`src/rtl/fp_multicycle_ctrl.sv`:
```
// fp_multicycle_ctrl
//
// EX-stage sequencer for multi-cycle floating-point operations. While an FP
// add, mul or div is in flight it requests a stall of F/D/E from the hazard
// unit. When the operation finishes it emits a one-cycle registered
// completion pulse, with the destination register, into MEM.
//
// Optional feature macro: FP_DIV_EN
//   defined   : op 10 (div) is a multi-cycle op of latency LAT_DIV and
//               FpIllegalM is constant 0.
//   undefined : op 10 completes like a single-cycle op and raises
//               FpIllegalM together with its FpDoneM. No divide latency
//               path exists.
//
// Ports
//   clk         sole clock, rising edge
//   reset       synchronous, active-high
//   FpStartE    valid FP instruction present in EX
//   FpOpE[1:0]  00 add/sub, 01 mul, 10 div, 11 single-cycle
//   FRdE[4:0]   FP destination register of the EX instruction
//   FlushE      flush of EX from the hazard unit
//   StallReqE   combinational stall request to the hazard unit
//   FpBusy      high while an op is in flight (BUSY state, doubles as the
//               state debug view)
//   FpDoneM     registered one-cycle completion pulse
//   FpRdM[4:0]  destination of the completing op (valid with FpDoneM)
//   FpOpM[1:0]  op class of the completing op
//   FpIllegalM  registered; pulses with FpDoneM for an unsupported op
//   StallCount  saturating count of cycles with StallReqE=1
//
// Handshake: an op is accepted in a cycle where the block is idle,
// FpStartE=1 and FlushE=0. A multi-cycle op keeps StallReqE high for L-1
// cycles, starting with the accept cycle, and FpDoneM pulses L cycles after
// the accept. FpStartE is ignored while busy because the stalled instruction
// is the one already accepted.
module fp_multicycle_ctrl #(
    parameter int LAT_ADD = 3,
    parameter int LAT_MUL = 4,
    parameter int LAT_DIV = 12,
    parameter int CNT_W   = 4
) (
    input  logic        clk,
    input  logic        reset,
    input  logic        FpStartE,
    input  logic [1:0]  FpOpE,
    input  logic [4:0]  FRdE,
    input  logic        FlushE,
    output logic        StallReqE,
    output logic        FpBusy,
    output logic        FpDoneM,
    output logic [4:0]  FpRdM,
    output logic [1:0]  FpOpM,
    output logic        FpIllegalM,
    output logic [15:0] StallCount
);

    localparam logic [0:0] S_IDLE = 1'b0;
    localparam logic [0:0] S_BUSY = 1'b1;

    localparam logic [CNT_W-1:0] CNT_ONE = CNT_W'(1);

    // Every latency must be at least 2 and must fit in the down-counter.
    localparam int  CNT_MAX = (1 << CNT_W) - 1;
    localparam bit  LAT_OK  = (LAT_ADD >= 2) && (LAT_ADD <= CNT_MAX) &&
                              (LAT_MUL >= 2) && (LAT_MUL <= CNT_MAX) &&
                              (LAT_DIV >= 2) && (LAT_DIV <= CNT_MAX);

    logic [0:0]       state;
    logic [CNT_W-1:0] cnt;
    logic [4:0]       rd_q;
    logic [1:0]       op_q;

    logic             accept;
    logic             is_multi;
    logic             illegal_op;
    logic [CNT_W-1:0] load_val;

    // Op decode: which ops occupy EX for several cycles, and the counter
    // preload (L-1) that makes the final busy cycle the one with cnt==1.
    always_comb begin
        is_multi = 1'b0;
        load_val = '0;
        case (FpOpE)
            2'b00: begin
                is_multi = 1'b1;
                load_val = CNT_W'(LAT_ADD - 1);
            end
            2'b01: begin
                is_multi = 1'b1;
                load_val = CNT_W'(LAT_MUL - 1);
            end
`ifdef FP_DIV_EN
            2'b10: begin
                is_multi = 1'b1;
                load_val = CNT_W'(LAT_DIV - 1);
            end
`endif
            default: begin
                is_multi = 1'b0;
                load_val = '0;
            end
        endcase
    end

`ifdef FP_DIV_EN
    assign illegal_op = 1'b0;
`else
    assign illegal_op = (FpOpE == 2'b10);
`endif

    assign accept = (state == S_IDLE) && FpStartE && !FlushE;

    // The last busy cycle (cnt==1) drops the stall so the held instruction
    // advances; a flush also drops it because the op is being killed.
    assign StallReqE = !reset &&
                       ((accept && is_multi) ||
                        ((state == S_BUSY) && (cnt > CNT_ONE) && !FlushE));

    assign FpBusy = (state == S_BUSY);

    always_ff @(posedge clk) begin
        if (reset) begin
            state      <= S_IDLE;
            cnt        <= '0;
            rd_q       <= '0;
            op_q       <= '0;
            FpDoneM    <= 1'b0;
            FpIllegalM <= 1'b0;
            FpRdM      <= '0;
            FpOpM      <= '0;
            StallCount <= '0;
        end else begin
            FpDoneM    <= 1'b0;
            FpIllegalM <= 1'b0;

            if (StallReqE && (StallCount != 16'hFFFF)) begin
                StallCount <= StallCount + 16'd1;
            end

            case (state)
                S_IDLE: begin
                    if (accept) begin
                        if (is_multi) begin
                            state <= S_BUSY;
                            cnt   <= load_val;
                            rd_q  <= FRdE;
                            op_q  <= FpOpE;
                        end else begin
                            FpDoneM    <= 1'b1;
                            FpRdM      <= FRdE;
                            FpOpM      <= FpOpE;
                            FpIllegalM <= illegal_op;
                        end
                    end
                end
                S_BUSY: begin
                    // Flush has priority over a completion in the same cycle.
                    if (FlushE) begin
                        state <= S_IDLE;
                        cnt   <= '0;
                    end else if (cnt == CNT_ONE) begin
                        state   <= S_IDLE;
                        cnt     <= '0;
                        FpDoneM <= 1'b1;
                        FpRdM   <= rd_q;
                        FpOpM   <= op_q;
                    end else begin
                        cnt <= cnt - CNT_ONE;
                    end
                end
                default: begin
                    state <= S_IDLE;
                    cnt   <= '0;
                end
            endcase
        end
    end

    // Catches an out-of-range latency parameterisation during simulation.
    always @(posedge clk) begin
        lat_cfg_ok: assert (LAT_OK);
    end

endmodule

```
`config.mk`:
```
export PLATFORM = asap7
export DESIGN_NAME = fp_multicycle_ctrl
export DESIGN_NICKNAME = d
export VERILOG_FILES = /design/src/rtl/fp_multicycle_ctrl.sv
export SDC_FILE = /design/constraint.sdc
export NUM_CORES = 1
export LEC_CHECK = 0
export ABC_AREA = 1
export ABC_CLOCK_PERIOD_IN_PS = 205
export BUFFER_PORTS_ARGS = -buffer_cell BUFx2_ASAP7_75t_R
export CORE_MARGIN = 1.5
export CORE_UTILIZATION = 40
export CORNER = BC
export DETAILED_ROUTE_END_ITERATION = 16
export PLACE_DENSITY = 0.66
export SLEW_MARGIN = 10
export SYNTH_ARGS = -nofsm -noshare
export SYNTH_HDL_FRONTEND = slang
export SYNTH_SLANG_ARGS = --single-unit
```
`constraint.sdc`:
```
# times in ps, capacitances in fF
create_clock -name clk -period 205 [get_ports clk]
set_input_delay 10.25 -clock clk [delete_from_list [all_inputs] [get_ports clk]]
set_output_delay 10.25 -clock clk [all_outputs]
set_load 2 [all_outputs]
```
# After elaboration in Yosys (flattened, before gate mapping)

Index checks and enable logic that the tools add are counted.

Flip-flop bits (word level): 37
Bits of input ports: 11
Output and inout port bits: 27

$add $sub $neg: 2
Order comparisons: 1
Equality and inequality tests: 9
Mux-type cells: 27
Bitwise logic cells: 2
Reduce and logical (&&, ||, !) cells: 16

Operators by type and width:

| kind                    | count |
|---|---|
| $mux W5                 | 4 |
| $add A16 B1 Y16 const B | 1 |
| $mux W4                 | 4 |
| $ne A16 B16 Y1 const B  | 1 |
| $pmux W5 S2             | 1 |
| $mux W1                 | 9 |
| $mux W2                 | 4 |
| $ne A2 B2 Y1 const B    | 4 |
| $pmux W2 S2             | 2 |
| $pmux W4 S2             | 1 |
| $logic_and A1 B1 Y1     | 7 |
| $eq A4 B1 Y1 const B    | 1 |
| $gt A4 B1 Y1 const B    | 1 |
| $pmux W1 S2             | 2 |
| $reduce_and A4 Y1       | 1 |
| $reduce_or A4 Y1        | 1 |
| $sub A4 B1 Y4 const B   | 1 |
| $reduce_and A3 Y1       | 1 |
| $eq A2 B1 Y1 const B    | 1 |
| $eq A2 B2 Y1 const B    | 1 |
| $logic_not A1 Y1        | 2 |
| $logic_not A2 Y1        | 1 |
| $ne A2 B1 Y1 const B    | 1 |
| $not A1 Y1              | 2 |
| other kinds (3)         | 3 |

# Depth between registers and ports, before layout

Gate-level depths: netlist (run 1).

Depth after elaboration: 7
Depth in mapped cells: 10
Depth with buffers taken out: 8

# Least setup slack after synthesis (run 1)

Ideal clock, no wire load.

Path type: reg2reg
Start point: reg StallCount[0]
End point: reg StallCount[11]
Setup time: 13.9 ps
Arrival: 184.7 ps
Required time: 191.1 ps
Slack: 6.4 ps
Stages on the path, launching flop included: 10
Clock period less this slack: 198.6 ps
Cells stage by stage: DFFHQNx1 -> NOR2x2 -> NAND2x2 -> NOR2x2 -> NAND2x2 -> INVx2 -> NOR2x2 -> BUFx6f -> OAI21x1 -> AOI21x1

Longest elaborated chain between the ends: 2
Elaborated cells on any way between the ends: 3

Ends and longest elaborated chain:

| element                                                                 | RTL line | RTL |
|---|---|---|
| start: declaration                                                      | 54       | `output logic [15:0] StallCount` |
| start signal: assignment                                                | 137      | `StallCount <= StallCount + 16'd1;` |
| parallel branches: the longest is 2 deep, another holds $add A16 B1 Y16 | n/a      |  |

Parallel ways; which one is timed is not known.
A chain may end at the register's enable or synchronous reset.

# Worst setup path in the final report (run 1)

Start point: reg StallCount[5]
End point: reg StallCount[11]

Same word-level chain as after synthesis.

==> flow_summary.json, run 1 <==
{
  "clk_root_buffer_cell": "BUFx2",
  "max_clock_freq_mhz": 5180,
  "worst_setup_path_end_kind": "register",
  "tightest_slew_ps": 76.6,
  "status": "finished, final reports clean",
  "yosysWarningCount": 1,
  "finalClockSkew_ps": 3.46,
  "synth_area_um2": 31.9,
  "syn_area_per_cell_um2": 0.122,
  "cts.sink_count": 37,
  "synthesized_nets": 273,
  "number_of_search_and_repair_iterations_in_the_first_detailed_routing_pass": 2,
  "total_negative_setup_slacks_ps": 0,
  "crit_path_frequent_cell": "NOR2x2",
  "floorplan.initialDensity_pct": 41.5,
  "coreArea_um2": 77.0,
  "synth_cell_type_count": 24,
  "wirelength_per_cell_um": 1.49,
  "synth.yosys.seq_area_share_pct": 33.8,
  "worst_r2r_path_depth": 9,
  "worst_ep_arrival_time_ps": 223,
  "wirelength_m2_um": 253,
  "first_pass_grt_wire_length_mm": 1.01,
  "timing_max_transition_violations_final": 0,
  "std_cell_rows": 32,
  "leakagePower_uw": 0.0249,
  "timing.final.hold_violations": 0,
  "drt_iter0_drc": 32,
  "cts-htree-levels": 2,
  "floorplan.die_area_um2": 142,
  "power.density_mw_per_mm2": 13100,
  "area_growth_pct": 24.4,
  "io-pin-count": 38,
  "clkSlewWorstSetupHoldPaths_ps": 29,
  "highest_layer": "M5",
  "area_occupied_by_registers_um2": 10.8,
  "critical_path.cell_chain": "NOR2x1 > NAND2x1 > NOR2x2 > NAND2x2 > INVx2 > NOR2x2 > BUFx6f > OAI21x1 > AOI21x1",
  "critPathLaunch": "StallCount[5]$_SDFFE_PP0P_",
  "rsz_0062_raised_after_global_routing": "no",
  "die_width_um": 11.9,
  "post-layout-total-power_uw": 522,
  "required_ps": 235,
  "synth.ff_latch_count": 37,
  "rel_slew_slack_pct": 76.1,
  "grt_max_degree": 16,
  "wl_m4_um": 50,
  "vdd_ir_drop_max_mv": 3.65,
  "critical-path-slowest-cell": "DFFHQNx1",
  "finalWeightedCongestion": 0.540,
  "period_needed_ps": 193,
  "max-cap-violations": 0,
  "num-fill-cells": 439,
  "hp-class": "input port to register",
  "critPathMaxStageDelay_ps": 49,
  "fp.dieH_um": 11.9,
  "final_cell_mix": "BUFx2 (56), INVx1 (36), DFFHQNx1 (34), NAND2x1 (34), NOR2x1 (32)",
  "min_from": "FRdE[4]",
  "multiInputGateArea_um2": 18.4,
  "syn_inst": 262,
  "drive_above_1_share_pct": 39.5,
  "leading_cell_type_in_the_layout_fill_and_taps_excluded": "BUFx2",
  "clock_path_buffers": 2,
  "placement.io_buffers": 37,
  "detail_route.wirelength_um": 598,
  "remaining_antenna_violation_count": 0,
  "tritoncts": "built",
  "detailroute.via_count": 2343,
  "worst_skew_pair.late_latency_ps": 40,
  "vias_per_cell": 5.84,
  "place_hpwl_um": 462,
  "globalRoute.totalOverflow": 0,
  "finalSetupViolations": 0,
  "numCtsBuffers": 5,
  "path_class": "register to register",
  "worstReg2RegStart": "StallCount[5]$_SDFFE_PP0P_",
  "global_router_s_overall_resource_usage_pct": 5.52,
  "final.period_utilization_pct": 94.2,
  "route.detailed.drc": 0,
  "hold_critical_path_depth": 3,
  "dr_wl_m3_um": 270,
  "path_max_fanout": 7,
  "antennaDiodeCount": 0,
  "final_net_count": 347,
  "worst_setup_path_start_kind": "register",
  "first_global_vias": 2258
}
logic make-up after synthesis:
group                     synth area share [%]
buffers and inverters                     8.81
xor gates and xnor gates                  3.01
AOI/OAI and AO/OA                         25.6
DFF                                       33.8
and+or+nand+nor                           28.8
timing repair:
| item | in CTS | in global routing |
|---|---|---|
| resized for setup | 3 | 4 |
| setup buffers | 6 | 3 |
| pin swaps | 2 | 5 |
| setup endpoints to repair | 1 | 11 |
| hold endpoints to repair | 22 | 1 |
| hold buffers | 14 | 1 |
routing by layer:
layer | GRT usage [%] | up-vias
M5 | 1.89 | 0
M2 | 12.9 | 1254
M6 | 0 | 0
M1 | - | 978
M4 | 2.00 | 30
M3 | 10.2 | 81
M7 | 0 | -
area by class of cell:
type                            count  share of cell area, %
Clock buffer                        5                  0.917
Clock inverter                      3                  0.660
Inverter                           41                   4.81
Multi-Input combinational cell    174                   46.3
Sequential cell                    37                   27.3
Tap cell                           64                   4.70
Timing Repair Buffer               77                   15.4
worst max-delay path: cells and delay by family (launching register included):
kind / cells / cell delay (ps)
AO/OA/AOI/OAI: 2 / 20
flip-flops: 1 / 49
AND/OR/NAND/NOR: 5 / 80
buffers and inverters: 2 / 30
sequential cells by signal, indices dropped and copies added, names as in the netlist:
register	flops
FpOpM	2
FpBusy	1
FpDoneM	1
StallCount	16
FpIllegalM	1
op_q	2
FpRdM	5
cnt	4
rd_q	5
cells in the mapped netlist (all sizes together):
cell / count / area, um^2
INV: 41 / 1.88
NAND2: 40 / 3.79
DFFHQN: 37 / 10.8
NOR2: 36 / 3.38
AOI21: 27 / 3.15
OAI21: 17 / 1.98
AO21: 11 / 0.962
BUF: 10 / 0.933
OA21: 10 / 1.02
OA211: 8 / 0.933
AND2: 6 / 0.525
XOR2: 6 / 0.962
AND3: 5 / 0.437
NAND3: 5 / 0.802
AND4: 1 / 0.102
AO22: 1 / 0.131
NOR3: 1 / 0.160
power by group:
| part | switching, uW | leakage (uW) | internal [uW] |
|---|---|---|---|
| Sequential | 6.17 | 0.00621 | 282 |
| Clock | 107 | 0.000413 | 43.7 |
| Combinational | 43.7 | 0.0183 | 39.9 |
| Total | 156 | 0.0249 | 365 |
path summary, 6_finish.rpt:
check | slack [ps] | to
max | 12 | StallCount[11]$_SDFFE_PP0P_
min | 2 | rd_q[4]$_SDFFE_PP0P_
max reg2reg | 12 | StallCount[11]$_SDFFE_PP0P_
min reg2reg | 40 | StallCount[6]$_SDFFE_PP0P_
per-stage QoR:
stage | instances | setup WS, ps | hold slack [ps] | cell area [um^2] | utilization (%)
6_report | 401 | 11.9 | 2.23 | 39.7 | 51.6
5_1_grt | 401 | 1.64 | 0.120 | 39.7 | 51.6
4_1_cts | 398 | 2.23 | 0.464 | 39.4 | 51.2
3_5_place_dp | 370 | 12.8 | 32.6 | 37.2 | 48.3
3_3_place_gp | 370 | 15.0 | 32.3 | 37.2 | 48.3
2_1_floorplan | 262 | 6.41 | 14.2 | 31.9 | -
No activity file was read; power rests on OpenSTA's default activity.
==> run 2, diff against run 1 <==
--- a/config.mk
+++ b/config.mk
@@ -12,7 +12,7 @@
 export CORE_UTILIZATION = 40
 export CORNER = BC
 export DETAILED_ROUTE_END_ITERATION = 16
-export PLACE_DENSITY = 0.66
+export PLACE_DENSITY = 0.62
 export SLEW_MARGIN = 10
 export SYNTH_ARGS = -nofsm -noshare
 export SYNTH_HDL_FRONTEND = slang
==> flow_summary.json, run 2 (synthesis results as in run 1) <==
{
  "rsz_0062_raised_after_global_routing": "no",
  "status": "finished, final reports clean",
  "hold_critical_path_depth": 3,
  "route.detailed.drc": 0,
  "wl_m4_um": 40,
  "worst_r2r_path_depth": 9,
  "total_negative_setup_slacks_ps": 0,
  "floorplan.initialDensity_pct": 41.5,
  "wirelength_per_cell_um": 1.47,
  "final.period_utilization_pct": 95.5,
  "worst_ep_arrival_time_ps": 224,
  "power.share.clock_pct": 40.1,
  "finalSetupViolations": 0,
  "reg2reg_to": "StallCount[14]$_SDFFE_PP0P_",
  "numCtsBuffers": 5,
  "cts.sink_count": 37,
  "combPwrFrac_pct": 12.8,
  "worst-r2r-setup-slack_ps": 9,
  "area_growth_pct": 24.2,
  "globalRoute.totalOverflow": 0,
  "tightest_slew_ps": 78.0,
  "drt_iter0_drc": 27,
  "leakagePower_uw": 0.0248,
  "final_net_count": 341,
  "grt_max_degree": 24,
  "remaining_antenna_violation_count": 0,
  "finalClockSkew_ps": 3.26,
  "placement.io_buffers": 37,
  "wirelength_m2_um": 244,
  "fp.dieH_um": 11.9,
  "max_clock_freq_mhz": 5110,
  "path_class": "register to register",
  "io-pin-count": 38,
  "power.density_mw_per_mm2": 15400,
  "timing.final.hold_violations": 0,
  "leading_cell_type_in_the_layout_fill_and_taps_excluded": "BUFx2",
  "worst_skew_pair.late_latency_ps": 40,
  "register_bank_with_the_most_flops": "StallCount",
  "vdd_ir_drop_max_mv": 5.87,
  "clock_path_buffers": 2,
  "layout_top_registers": "StallCount x16, FpRdM x5, rd_q x5",
  "timing_max_transition_violations_final": 0,
  "worstReg2RegStart": "cnt[1]$_SDFFE_PP0P_",
  "max-cap-violations": 0,
  "worst_setup_path_end_kind": "register",
  "global_router_s_overall_resource_usage_pct": 5.31,
  "dr_wl_m3_um": 270,
  "required_ps": 233,
  "clk_root_buffer_cell": "BUFx2",
  "cell_internal_pwr_uw": 454,
  "net-switching-power_uw": 157,
  "first_pass_grt_wire_length_um": 969,
  "power.share.sequential_pct": 47.1,
  "detailroute.via_count": 2321,
  "swShare_pct": 25.7,
  "floorplan.die_area_um2": 142,
  "path_max_fanout": 5,
  "coreArea_um2": 77.0,
  "vias_per_cell": 5.88,
  "hp-class": "input port to register",
  "rel_slew_slack_pct": 75.6,
  "worst_setup_path_start_kind": "register",
  "cts-htree-levels": 2,
  "final_cell_mix": "BUFx2 (55), INVx1 (37), DFFHQNx1 (35), NAND2x1 (35), NOR2x1 (32)",
  "antennaDiodeCount": 0,
  "first_global_vias": 2221,
  "min_delay_worst_endpoint": "op_q[0]$_SDFFE_PP0P_",
  "min_from": "FpOpE[0]",
  "period_needed_ps": 196,
  "die_width_um": 11.9,
  "place_hpwl_um": 454,
  "post-layout-total-power_uw": 612,
  "detail_route.wirelength_um": 582,
  "finalWeightedCongestion": 0.523,
  "std_cell_rows": 32,
  "clkSlewWorstSetupHoldPaths_ps": 29,
  "drive_above_1_share_pct": 37.5,
  "tritoncts": "built",
  "largest_register_ffs": 16,
  "number_of_search_and_repair_iterations_in_the_first_detailed_routing_pass": 2,
  "final.hold.worst_slack_ps": 3.81
}
[run 2: final cells by class]
type                       instances  area (um^2)
sequential                        37         10.8
clock inverter                     1        0.117
timing repair buffer              71         5.60
inverter                          41         1.91
clock buffer                       7         1.04
tap                               64         1.87
fill                             432         37.3
multi-input combinational        174         18.3
[run 2: timing repair]
item | CTS | global route
endpoints found under the hold margin | 15 | 3
cloned | 0 | 0
hold buffers | 11 | 3
setup endpoints to repair | 1 | 9
gates resized for setup | 1 | 4
setup buffers | 3 | 0
pin swaps | 1 | 2
[run 2: worst max-delay path by stage]
stage | from | cells after the start | end
detailed placement | FpBusy$_SDFF_PP0_ | 5 | FpRdM[2]$_SDFFE_PP0P_
global route | FpBusy$_SDFF_PP0_ | 7 | StallReqE
finish | cnt[1]$_SDFFE_PP0P_ | 9 | StallCount[14]$_SDFFE_PP0P_
global placement | FpBusy$_SDFF_PP0_ | 5 | FpRdM[4]$_SDFFE_PP0P_
CTS | FpBusy$_SDFF_PP0_ | 5 | FpRdM[2]$_SDFFE_PP0P_
floorplan | StallCount[0]$_SDFFE_PP0P_ | 9 | StallCount[11]$_SDFFE_PP0P_
[run 2: critical path: stages, from the launching register on]
cell and delay [ps]:
DFFHQNx2 54, NAND2x1 17, NOR2x1 14, OAI21x1 16
NAND2x2 11, BUFx6f 15, NOR2x2 10, BUFx3 21
OAI21x1 11, AOI21x1 9
[run 2: power groups by stage]
stage          Sequential, uW  Combinational (uW)  Clock (uW)
6_report                  288                78.4         245
5_1_grt                   289                82.5         257
4_1_cts                   288                77.4         246
3_5_place_dp              299                71.0           0
3_3_place_gp              299                70.7           0
2_1_floorplan             298                56.8           0
[run 2: per-stage QoR]
stage / util [%] / setup WS, ps / area (um^2) / cells
finish: 51.6 / 9.13 / 39.7 / 395
CTS: 51.2 / 5.35 / 39.4 / 392
floorplan: - / 6.41 / 31.9 / 262
global placement: 48.2 / 11.1 / 37.1 / 370
detailed placement: 48.2 / 7.30 / 37.1 / 370
global route: 51.6 / 0.845 / 39.7 / 395
[run 2: layer usage]
layer,GRT usage (%),part of all wire [%]
M7,0,0
M2,12.3,42
M6,0,0
M4,1.89,6.9
M5,1.71,4.5
M3,10.0,46
==> run 3, diff against run 2 <==
--- a/config.mk
+++ b/config.mk
@@ -7,13 +7,12 @@
 export LEC_CHECK = 0
 export ABC_AREA = 1
 export ABC_CLOCK_PERIOD_IN_PS = 205
-export BUFFER_PORTS_ARGS = -buffer_cell BUFx2_ASAP7_75t_R
 export CORE_MARGIN = 1.5
 export CORE_UTILIZATION = 40
 export CORNER = BC
 export DETAILED_ROUTE_END_ITERATION = 16
-export PLACE_DENSITY = 0.62
-export SLEW_MARGIN = 10
+export DONT_BUFFER_PORTS = 1
+export PLACE_DENSITY = 0.58
 export SYNTH_ARGS = -nofsm -noshare
 export SYNTH_HDL_FRONTEND = slang
 export SYNTH_SLANG_ARGS = --single-unit
==> flow_summary.json, run 3 (synthesis results as in run 1) <==
{
  "critPathMaxStageDelay_ps": 57,
  "final_net_count": 330,
  "setup_ws_ps": 4.90,
  "tightest_slew_ps": 93.9,
  "grt_max_degree": 24,
  "path_class": "register to output port",
  "placed_cells_incl_taps": 336,
  "worst_skew_pair.late_latency_ps": 40,
  "worst_ep_arrival_time_ps": 190,
  "finalSetupViolations": 0,
  "worst_setup_path_end_kind": "output port",
  "clk_root_buffer_cell": "BUFx2",
  "rsz_0062_raised_after_global_routing": "yes",
  "leakagePower_uw": 0.0249,
  "leading_cell_type_in_the_layout_fill_and_taps_excluded": "INVx1",
  "wl_m4_um": 44,
  "number_of_search_and_repair_iterations_in_the_first_detailed_routing_pass": 2,
  "fp.dieH_um": 11.9,
  "cts-htree-levels": 2,
  "die_width_um": 11.9,
  "largest_register_ffs": 16,
  "placement.io_buffers": 0,
  "floorplan.die_area_um2": 142,
  "std_cell_rows": 32,
  "detailroute.via_count": 2241,
  "status": "finished, final reports clean",
  "route.detailed.drc": 0,
  "first_pass_grt_wire_length_mm": 1.04,
  "multiInputGateArea_um2": 18.3,
  "final_cell_count_no_fill": 384,
  "crit_buf_inv": 4,
  "final_cell_mix": "INVx1 (37), DFFHQNx1 (35), NAND2x1 (35)",
  "drive_above_1_share_pct": 35.3,
  "rel_slew_slack_pct": 70.6,
  "io-pin-count": 38,
  "area_occupied_by_registers_um2": 10.8,
  "coreArea_um2": 77.0,
  "placed_cell_area_um2": 34.7,
  "period_needed_ps": 200,
  "timing.final.hold_violations": 0,
  "globalRoute.totalOverflow": 0,
  "path_max_fanout": 4,
  "num-fill-cells": 453,
  "clock_path_buffers": 2,
  "place_hpwl_um": 466,
  "final_design_area_no_fill_um2": 39.2,
  "largest_delay_share_family_worst_path": "flip-flops",
  "dr_wl_m3_um": 292,
  "vias_per_cell": 5.84,
  "wirelength_m2_um": 251,
  "required_ps": 195,
  "timing_max_transition_violations_final": 0,
  "dpl_worst_slack_ps": 1.94,
  "area_growth_pct": 22.7,
  "max_clock_freq_mhz": 5000,
  "finalClockSkew_ps": 3.73,
  "power.density_mw_per_mm2": 15500,
  "critical-path-slowest-cell": "DFFHQNx2",
  "first_global_vias": 2220,
  "layout_top_registers": "StallCount x16, FpRdM x5, rd_q x5",
  "global_router_s_overall_resource_usage_pct": 5.67,
  "register_bank_with_the_most_flops": "StallCount",
  "remaining_antenna_violation_count": 0,
  "numCtsBuffers": 5,
  "post-layout-total-power_uw": 608,
  "antennaDiodeCount": 0,
  "detail_route.wirelength_um": 613,
  "drt_iter0_drc": 40,
  "finalWeightedCongestion": 0.522,
  "floorplan.initialDensity_pct": 41.5,
  "hp-class": "input port to register",
  "final.period_utilization_pct": 97.6,
  "tritoncts": "built",
  "worst_setup_path_start_kind": "register",
  "clkSlewWorstSetupHoldPaths_ps": 28,
  "max-cap-violations": 0,
  "wirelength_per_cell_um": 1.60,
  "vdd_ir_drop_max_mv": 5.11,
  "cts.sink_count": 37,
  "critical_path.cell_chain": "INVx5 > NOR2x2 > NAND2x2 > OAI21x1 > NAND2x2 > BUFx6f > INVx3 > BUFx6f"
}
## run 3: cell types whose count changed in the layout (fill, tap and decap cells not counted)
cell	previous run	this run
BUFx6f	2	4
BUFx4f	0	1
INVx2	2	1
BUFx3	19	26
BUFx2	55	34
INVx3	1	2
## run 3: worst paths after layout
| path | start | end | slack [ps] | cells after the start |
|---|---|---|---|---|
| min | reset | StallCount[15]$_SDFFE_PP0P_ | 3 | 6 |
| max reg2reg | FpBusy$_SDFF_PP0_ | StallCount[8]$_SDFFE_PP0P_ | 6 | 10 |
| max | FpBusy$_SDFF_PP0_ | StallReqE | 5 | 8 |
| min reg2reg | StallCount[6]$_SDFFE_PP0P_ | StallCount[6]$_SDFFE_PP0P_ | 40 | 1 |
## run 3: what timing repair did
item | in CTS | in global routing
endpoints found under the hold margin | 32 | 0
cloned | 0 | 0
pin swaps | 2 | 3
endpoints found under the setup margin | 1 | 14
hold buffers | 29 | 0
setup buffers | 4 | 7
gates resized for setup | 5 | 4
## run 3: power by group
part           total [uW]  internal (uW)  switching, uW
Clock                 240            136            104
Sequential            287            282           5.85
Combinational        80.9           38.7           42.2
Total                 608            456            152
## run 3: through the flow
step           utilization (%)  setup TNS [ps]  hold WS, ps
2_1_floorplan                -               0         14.2
3_3_place_gp              45.1               0         8.33
3_5_place_dp              45.1               0         8.18
4_1_cts                   49.9               0         3.05
5_1_grt                   50.9           -4.76         2.31
6_report                  50.9               0         2.65
## run 3: cell type report
cell class | count | share of cell area, %
flip-flops and latches | 37 | 27.6
repair buffers | 60 | 13.0
well taps | 64 | 4.76
inverters | 41 | 4.91
clock buffers | 7 | 2.64
clock inverters | 1 | 0.298
multi-input cells | 174 | 46.8
## run 3: routing by layer
metal	share of wire, %	vias to the layer above	global-route usage, %
M7	0	-	0
M6	0	0	0
M5	4.1	0	1.68
M4	7.2	28	1.80
M3	48	82	11.4
M2	41	1187	12.6
M1	-	944	-
## run 3: worst reg2reg max path: stages, from the launching register on
cell and delay [ps]:
DFFHQNx2 57, INVx5 9, NOR2x2 10, NAND2x2 13, OAI21x1 14, NAND2x2 13
BUFx6f 14, BUFx3 26, NOR2x1 22, NOR2x1 11, NOR2x1 10
